### src/rtl/hash_msg_streamer.sv
// hash_msg_streamer
//   Producer-side driver for the DES-S-box hash core byte interface. The host
//   fills a local byte buffer, pulses start, and the block streams the bytes
//   to the core in lockstep with its 2-cycle-per-byte FSM, captures the 32-bit
//   digest on the first cycle it is valid, and offers it on a valid/ready port.
//
//   Optional build macro: HASH_STREAMER_PROTOCHK_EN adds a sticky proto_err
//   output that flags core_ready misbehaviour against the expected timing.
//
// Ports
//   clk, rst_n              clock and async active-low reset (shared with core)
//   wr_valid/wr_data/wr_ready  host byte writes into the message buffer
//   start                   pulse: hash the loaded bytes
//   busy                    start accepted, digest not yet taken
//   m_valid/m_byte/m_len    core M_valid / message / counter
//   core_digest, core_ready core digest_out / hash_ready
//   dig_valid/dig_data/dig_ready  captured digest handshake
//   proto_err               (macro only) sticky protocol error flag
//
// state    | meaning
// S_LOAD   | accepting host bytes, waiting for start
// S_STREAM | byte idx on m_byte; ph=0 valid cycle, ph=1 core S1 cycle
// S_WAIT   | two cycles for the core to finish; capture on the second
// S_DONE   | digest offered, waiting for dig_ready
module hash_msg_streamer #(
    parameter int DEPTH = 64,
    parameter int AW    = $clog2(DEPTH + 1)
) (
    input  logic        clk,
    input  logic        rst_n,
    input  logic        wr_valid,
    input  logic [7:0]  wr_data,
    output logic        wr_ready,
    input  logic        start,
    output logic        busy,
    output logic        m_valid,
    output logic [7:0]  m_byte,
    output logic [63:0] m_len,
    input  logic [31:0] core_digest,
    input  logic        core_ready,
    output logic        dig_valid,
    output logic [31:0] dig_data,
    input  logic        dig_ready
`ifdef HASH_STREAMER_PROTOCHK_EN
    , output logic      proto_err
`endif
);

    localparam int IW = (DEPTH > 1) ? $clog2(DEPTH) : 1;

    typedef enum logic [1:0] {S_LOAD, S_STREAM, S_WAIT, S_DONE} state_t;

    state_t        state, state_nx;
    logic [AW-1:0] count, count_nx;
    logic [AW-1:0] idx, idx_nx;
    logic          ph, ph_nx;
    logic          wr_fire;
    logic          capture;
    logic [7:0]    byte_nx;
    logic [7:0]    msg_buf [DEPTH];

    always_comb begin
        state_nx = state;
        count_nx = count;
        idx_nx   = idx;
        ph_nx    = ph;
        capture  = 1'b0;
        wr_fire  = (state == S_LOAD) && wr_valid && wr_ready;
        byte_nx  = 8'h00;

        case (state)
            S_LOAD: begin
                if (wr_fire) count_nx = count + AW'(1);
                if (start) begin
                    state_nx = S_STREAM;
                    idx_nx   = '0;
                    ph_nx    = 1'b0;
                end
            end
            S_STREAM: begin
                if (count == '0) begin
                    state_nx = S_WAIT;
                    ph_nx    = 1'b0;
                end else if (!ph) begin
                    ph_nx = 1'b1;
                end else if (idx == count - AW'(1)) begin
                    state_nx = S_WAIT;
                    ph_nx    = 1'b0;
                end else begin
                    idx_nx = idx + AW'(1);
                    ph_nx  = 1'b0;
                end
            end
            S_WAIT: begin
                if (!ph) begin
                    ph_nx = 1'b1;
                end else begin
                    capture  = 1'b1;
                    state_nx = S_DONE;
                end
            end
            S_DONE: begin
                if (dig_ready) begin
                    state_nx = S_LOAD;
                    count_nx = '0;
                end
            end
            default: state_nx = S_LOAD;
        endcase

        // Byte 0 may be written on the start edge itself (empty buffer plus
        // same-cycle write), so forward wr_data instead of reading the array.
        if (state_nx == S_STREAM) begin
            if ((state == S_LOAD) && (count == '0))
                byte_nx = wr_fire ? wr_data : 8'h00;
            else
                byte_nx = msg_buf[idx_nx[IW-1:0]];
        end
    end

    always_ff @(posedge clk or negedge rst_n) begin
        if (!rst_n) begin
            state     <= S_LOAD;
            count     <= '0;
            idx       <= '0;
            ph        <= 1'b0;
            wr_ready  <= 1'b1;
            busy      <= 1'b0;
            m_valid   <= 1'b0;
            m_byte    <= 8'h00;
            m_len     <= 64'd0;
            dig_valid <= 1'b0;
            dig_data  <= 32'd0;
        end else begin
            state     <= state_nx;
            count     <= count_nx;
            idx       <= idx_nx;
            ph        <= ph_nx;
            wr_ready  <= (state_nx == S_LOAD) && (count_nx < AW'(DEPTH));
            busy      <= (state_nx != S_LOAD);
            m_valid   <= (state_nx == S_STREAM) && !ph_nx;
            m_byte    <= byte_nx;
            dig_valid <= (state_nx == S_DONE);
            if ((state == S_LOAD) && start) m_len <= 64'(count_nx);
            if (capture) dig_data <= core_digest;
        end
    end

    // Buffer has no reset; count alone defines which bytes are meaningful.
    always_ff @(posedge clk) begin
        if (wr_fire) msg_buf[count[IW-1:0]] <= wr_data;
    end

`ifdef HASH_STREAMER_PROTOCHK_EN
    // idx==1 with ph==0 is cycle t0+2, reachable only when L>=2.
    always_ff @(posedge clk or negedge rst_n) begin
        if (!rst_n)
            proto_err <= 1'b0;
        else if ((capture && !core_ready) ||
                 ((state == S_STREAM) && (idx == AW'(1)) && !ph && core_ready))
            proto_err <= 1'b1;
    end
`else
    logic unused_core_ready;
    assign unused_core_ready = core_ready;
`endif

endmodule
### config.mk
export PLATFORM = asap7
export DESIGN_NAME = hash_msg_streamer
export DESIGN_NICKNAME = d
export VERILOG_FILES = /design/src/rtl/hash_msg_streamer.sv
export SDC_FILE = /design/constraint.sdc
export NUM_CORES = 1
export LEC_CHECK = 0
export BUFFER_PORTS_ARGS = -buffer_cell BUFx2_ASAP7_75t_R
export CORE_UTILIZATION = 32
export CORNER = TC
export DETAILED_ROUTE_END_ITERATION = 12
export SLEW_MARGIN = 20
export SYNTH_ARGS = -nofsm -noshare
export SYNTH_HDL_FRONTEND = slang
export SYNTH_SLANG_ARGS = --single-unit
export TNS_END_PERCENT = 10
### constraint.sdc
# times in ps, capacitances in fF
create_clock -name clk -period 500 [get_ports clk]
set_input_delay 25 -clock clk [delete_from_list [all_inputs] [get_ports clk]]
set_output_delay 25 -clock clk [all_outputs]
set_load 0.5 [all_outputs]
==> impl_metrics.json, run 1 <==
{
  "crit_path_end_kind": "flop",
  "tightest_slew_ps": 228,
  "path_common_cell": "AO21x1",
  "n_antenna_cell": 0,
  "initial_core_util": 0.323,
  "wirelength_um": 10200,
  "nets": 3301,
  "power_density_mw_per_mm2": 10400,
  "synth-seq-cells": 580,
  "arrival_ps": 638,
  "drv_slew": 0,
  "grt_pass1_vias": 23900,
  "max_slew_margin": 0.288,
  "die_w_um": 36.9,
  "drt_iter0_drc": 780,
  "grtUsagem3": 0.163,
  "preCtsSetupSlack_ps": -61.8,
  "synth_cell_types": 40,
  "cts_tree": "built",
  "fin_crit_sh": 1.13,
  "area_growth_pct": 11.2,
  "track_usage": 0.0851,
  "io_pins": 154,
  "grt_max_degree": 64,
  "critical_path_required_ps": 574,
  "clk_path_buf_depth": 3,
  "synth_common_cells": "870 x AO21x1, 574 x NOR2x1, 512 x DFFHQNx1",
  "dr_total_vias": 28200,
  "yosys.area.top_type": "DFFHQNx1",
  "fmax_mhz": 1770,
  "grt_use_m4": 0.0223,
  "worstSetupPathType": "reg -> reg",
  "route.m4.wl_um": 1080,
  "syn_area_um2": 389,
  "cts_inserted_buffers": 34,
  "via_per_inst": 7.84,
  "die_h_um": 36.9,
  "yosys_warnings": 1,
  "core_mm2": 0.00120,
  "dp_hpwl_um": 6510,
  "synth_top_cell_area_share": 0.384,
  "crit_family": "compound AO/OA/AOI/OAI gates",
  "final.setup_skew_ps": 11.6,
  "max_cap_violations": 0,
  "finalCriticalPeriod_ps": 564,
  "min_path_type": "in -> reg",
  "clock_sinks": 580,
  "reg2reg_slack_ps": -64,
  "grt_pass1_wl_um": 14500,
  "htree_levels": 2,
  "wl_per_cell_um": 2.84,
  "yosysMostFrequentCell": "AO21x1",
  "cpPeakStageDelay_ps": 75,
  "cp_cell_sequence": "XNOR2x2, AND5x2, NOR2x1, AO32x1, OA21x2, AOI221x1, BUFx3, BUFx6f, BUFx12f, AO21x1, AO21x1, AO32x1, OR5x1, OAI22x1, AO21x1",
  "fin_ws_ps": -63.7,
  "p_total_uw": 4500,
  "fill_cells": 5509,
  "wl_m2_um": 4280,
  "worst-path-buf-inv": 3,
  "cp_slowest_cell": "DFFASRHQNx1",
  "synth_top_flop_cell": "DFFHQNx1",
  "hold_viol": 0,
  "cts.clk_slew.worst_paths_ps": 20,
  "crit_path_max_fanout": 38,
  "post-route-drc-count": 0,
  "die_area_mm2": 0.00136,
  "synth_area_leaders": "DFFHQNx1 38%, AO21x1 20%, NOR2x1 13%, DFFASRHQNx1 6.6%, BUFx2 6.0%",
  "stdcell_area_um2": 433,
  "wl_m3_um": 4650,
  "m2_usage": 0.217,
  "outcome": "complete, but fails checks",
  "syn_inst": 2998,
  "setup_viol": 8,
  "startpoint_type": "flop",
  "cts_root_buf": "BUFx8",
  "core.rowCount": 128,
  "post_dp_cell_area_um2": 402,
  "ys_async_sr_fraction": 0.117,
  "place_congestion": 0.584,
  "power_leakage_uw": 0.399,
  "grt_overflow": 0,
  "seq_area_frac_synth": 0.450,
  "rsz0062_at_grt": "true",
  "drt-pass1-iter-count": 4,
  "drive_above_1_share": 0.219,
  "ant_nets": 0,
  "violations": "setup timing",
  "avgSynthCellArea_um2": 0.130,
  "port_buffers": 95,
  "clk_latency_ps": 97,
  "top_usage_layer": "M2",
  "ir_drop_mv": 4.09
}
-- state kept, by name, summed over array words and instances (netlist names) --
signal,count
msg_buf,512
dig_data,32
m_byte,8
count,7
idx,7
m_len,7
state,2
busy,1
dig_valid,1
m_valid,1
ph,1
wr_ready,1
-- worst reg2reg max path, delay by kind of cell, from the launching register on --
| kind | cells | stage delay, ps |
|---|---|---|
| buffers and inverters | 3 | 75 |
| flip-flops | 1 | 75 |
| AND/OR/NAND/NOR | 3 | 94 |
| XOR/XNOR | 1 | 50 |
| AO/OA/AOI/OAI | 8 | 247 |
-- per-stage QoR --
stage | hold slack, ps | instances | util | setup TNS [ps]
final | 5.77 | 3598 | 0.359 | -423
after global placement | 50.1 | 3358 | 0.334 | -420
after floorplan | -1.67 | 3121 | - | -331
after detailed placement | 50.3 | 3358 | 0.334 | -427
after CTS | 0.323 | 3571 | 0.355 | -407
after global routing | 3.70 | 3598 | 0.359 | -509
-- layer usage --
metal / vias to the layer above / share of wire
M2: 15600 / 0.42
M3: 1819 / 0.46
M7: - / 0
M5: 2 / 0.019
M1: 10600 / -
M4: 130 / 0.11
M6: 0 / 0.00029
-- cells in the final DEF (no fill, tap or decap), types with 4 or more instances in the layout --
cell         instances
AO21x1             867
AND4x1              23
OR2x2                7
OR4x1               12
BUFx2              247
DFFASRHQNx1         68
NOR2x1             573
AND2x2             139
BUFx3              120
NAND2x1             22
BUFx4f               9
OA33x2              12
OAI21x1              6
AND3x1             127
NAND3x1              6
BUFx8                8
OR3x1               37
AOI21x1              4
OA21x2              14
BUFx16f             34
TIEHIx1             68
INVx1               74
DFFHQNx1           512
TIELOx1             57
AO32x1              10
BUFx10               7
BUFx12f              8
BUFx6f              34
AO221x1             78
OA211x2             29
AO33x2              12
OA22x2               5
-- final timing paths --
path | from | end | cells after the start
max | count[2] | m_byte[0] | 15
min | wr_data[1] | msg_buf[10][1] | 3
max reg2reg | count[2] | m_byte[0] | 15
min reg2reg | msg_buf[30][0] | msg_buf[30][0] | 2
max in group asynchronous | rst_n | dig_data[15] | 7
min in group asynchronous | rst_n | wr_ready | 7
-- logic make-up (layout without fill, tap and decap cells) --
| family | after synthesis | count (layout) | share of synthesized area |
|---|---|---|---|
| DFF | 580 | 580 | 0.450 |
| other | 2 | 125 | 0.000225 |
| buffers and inverters | 400 | 555 | 0.0694 |
| and+or+nand+nor | 962 | 963 | 0.220 |
| AOI/OAI and AO/OA | 1048 | 1048 | 0.258 |
| xor gates and xnor gates | 6 | 6 | 0.00247 |
-- area by class of cell --
| class | count | area [um^2] | share of cell area |
|---|---|---|---|
| Tie cell | 125 | 5.47 | 0.0126 |
| Tap cell | 321 | 9.36 | 0.0216 |
| Clock inverter | 6 | 0.802 | 0.00185 |
| Inverter | 77 | 3.47 | 0.00802 |
| Timing Repair inverter | 1 | 0.0875 | 0.000202 |
| Clock buffer | 52 | 12.7 | 0.0293 |
| Sequential cell | 580 | 175 | 0.405 |
| Multi-Input combinational cell | 2017 | 188 | 0.434 |
| Timing Repair Buffer | 419 | 38.1 | 0.0881 |
-- repair_timing --
item	4_1_cts	5_1_grt
gates resized for setup	17	31
hold buffers	142	4
pin swaps	11	31
setup buffers	11	12
cloned	2	9
setup endpoints to repair	8	8
hold endpoints to repair	111	22
-- where the power goes --
group          total, uW  internal, uW  leakage (uW)  switching [uW]
Sequential          1600          1520         0.121            79.5
Combinational       1890           993         0.258             893
Clock               1020           528        0.0201             490
Total               4500          3040         0.399            1460
Power figures use the tool's default switching activity.
==> run 2: changes to the inputs <==
--- a/config.mk
+++ b/config.mk
@@ -6,9 +6,11 @@
 export NUM_CORES = 1
 export LEC_CHECK = 0
 export BUFFER_PORTS_ARGS = -buffer_cell BUFx2_ASAP7_75t_R
+export CORE_ASPECT_RATIO = 0.8
 export CORE_UTILIZATION = 32
 export CORNER = TC
 export DETAILED_ROUTE_END_ITERATION = 12
+export PLACE_DENSITY_LB_ADDON = 0.3
 export SLEW_MARGIN = 20
 export SYNTH_ARGS = -nofsm -noshare
 export SYNTH_HDL_FRONTEND = slang
==> impl_metrics.json, run 2 (synthesis results as in run 1) <==
{
  "drt-pass1-iter-count": 6,
  "outcome": "complete, but fails checks",
  "grt_pass1_wl_um": 14700,
  "fmax_mhz": 1770,
  "track_usage": 0.0859,
  "fin_crit_sh": 1.13,
  "instances_no_fill": 3596,
  "worstSetupPathType": "reg -> reg",
  "fill_cells": 5558,
  "io_pins": 154,
  "via_per_inst": 7.87,
  "critical_path_required_ps": 580,
  "n_antenna_cell": 0,
  "reg2reg_slack_ps": -65,
  "post-route-drc-count": 0,
  "dp_cells": 3345,
  "drive_above_1_share": 0.226,
  "hold_viol": 0,
  "max_slew_margin": 0.250,
  "die_area_mm2": 0.00136,
  "clk_latency_ps": 110,
  "place_congestion": 0.572,
  "ant_nets": 0,
  "grt_overflow": 0,
  "wl_per_cell_um": 2.81,
  "violations": "setup timing",
  "rsz0062_at_grt": "true",
  "initial_core_util": 0.322,
  "area_growth_pct": 11.0,
  "layout_commonest_cell": "AO21x1",
  "power_leakage_uw": 0.398,
  "stdcell_area_um2": 432,
  "grt_pass1_vias": 23800,
  "clock_sinks": 580,
  "worst-path-buf-inv": 6,
  "cts_inserted_buffers": 31,
  "crit_cells": 17,
  "clk_path_buf_depth": 3,
  "max_cap_violations": 0,
  "endpoint": "m_byte[5]",
  "cp_slowest_cell": "DFFASRHQNx1",
  "p_total_uw": 4420,
  "drv_slew": 0,
  "hold-worst-slack_ps": 6.61,
  "crit_path_end_kind": "flop",
  "port_buffers": 95,
  "final.setup_skew_ps": 13.1,
  "cts_root_buf": "BUFx8",
  "setup_viol": 8,
  "die_w_um": 41.0,
  "cts.clk_slew.worst_paths_ps": 19,
  "startpoint_type": "flop",
  "htree_levels": 1,
  "tns_ps": -480,
  "arrival_ps": 645,
  "largest_reg_flops": 512,
  "ir_drop_mv": 3.47,
  "grt_max_degree": 66,
  "path_common_cell": "BUFx3",
  "core_mm2": 0.00121,
  "nets": 3330,
  "core.rowCount": 115,
  "dp_hpwl_um": 6640,
  "finalCriticalPeriod_ps": 565,
  "cp-startpoint": "count[2]",
  "r2r_end": "m_byte[5]",
  "drt_iter0_drc": 776,
  "post_dp_cell_area_um2": 403,
  "tightest_slew_ps": 240,
  "crit_family": "compound AO/OA/AOI/OAI gates",
  "layout_common_cells": "867 x AO21x1, 574 x NOR2x1, 512 x DFFHQNx1",
  "die_h_um": 33.2,
  "worstReg2RegStart": "count[2]",
  "cts_tree": "built",
  "crit_path_max_fanout": 16,
  "r2r_cells": 17,
  "power_density_mw_per_mm2": 10200,
  "cpPeakStageDelay_ps": 75,
  "min_path_type": "in -> async",
  "dr_total_vias": 28300,
  "wirelength_um": 10100,
  "cp_cell_sequence": "XNOR2x2, AND5x1, NOR2x1, BUFx3, AOI22x1, BUFx3, AOI21x1, AOI221x1, BUFx3, INVx4, BUFx6f, BUFx6f, AO221x1, OA211x2, AO21x1, OR4x1, NAND3x1",
  "fin_ws_ps": -65.3
}
-- run 2: cell count changes in the layout (fill, tap and decap cells not counted), sizes merged --
cell  delta
OR3      -1
INV      +7
BUF     +25
-- run 2: metrics by stage --
stage,setup slack [ps],utilization
2_1_floorplan,-49.5,-
3_3_place_gp,-67.9,0.333
3_5_place_dp,-69.9,0.333
4_1_cts,-58.6,0.356
5_1_grt,-78.0,0.357
6_report,-65.3,0.357
-- run 2: worst min-delay path: cells and delay by family --
| kind | cells | cell delay [ps] |
|---|---|---|
| buf+inv | 5 | 131 |
-- run 2: layout make-up --
class | count | area (um^2) | area share
tap | 288 | 8.40 | 0.0195
multi-input combinational | 2016 | 187 | 0.434
inverter | 77 | 3.44 | 0.00797
clock buffer | 43 | 11.4 | 0.0265
sequential | 580 | 175 | 0.405
tie | 125 | 5.47 | 0.0127
clock inverter | 14 | 1.47 | 0.00341
timing repair buffer | 453 | 39.3 | 0.0909
-- run 2: power by group --
group / internal [uW] / total (uW) / switching (uW)
Combinational: 948 / 1840 / 891
Clock: 495 / 994 / 499
Sequential: 1510 / 1590 / 77.7
Total: 2960 / 4420 / 1470
-- run 2: per-layer routing --
layer,global-route usage,wire length (um),part of all wire,vias up
M6,0,0,0,0
M7,0,0,0,-
M5,0.00889,156,0.015,0
M3,0.150,4240,0.42,1592
M4,0.0186,966,0.095,136
M2,0.245,4760,0.47,15900
M1,-,-,-,10700
-- run 2: how the worst min path moves through the flow --
stage                     from        endpoint  slack, ps  cells after the start
3_3_place_gp   core_digest[29]    dig_data[29]         50                      2
6_report                 rst_n    dig_data[24]          7                      5
3_5_place_dp   core_digest[29]    dig_data[29]         50                      2
4_1_cts             wr_data[1]  msg_buf[45][1]        0.6                      3
2_1_floorplan            rst_n        wr_ready         -2                      0
5_1_grt         core_digest[0]     dig_data[0]          3                      6
-- run 2: timing repair --
action                     in CTS  in global routing
gates resized for setup        14                 12
setup buffers                  11                  0
setup endpoints to repair       8                  8
hold endpoints to repair      190                  2
cloned                          2                  0
hold buffers                  179                  2
pin swaps                      19                 11
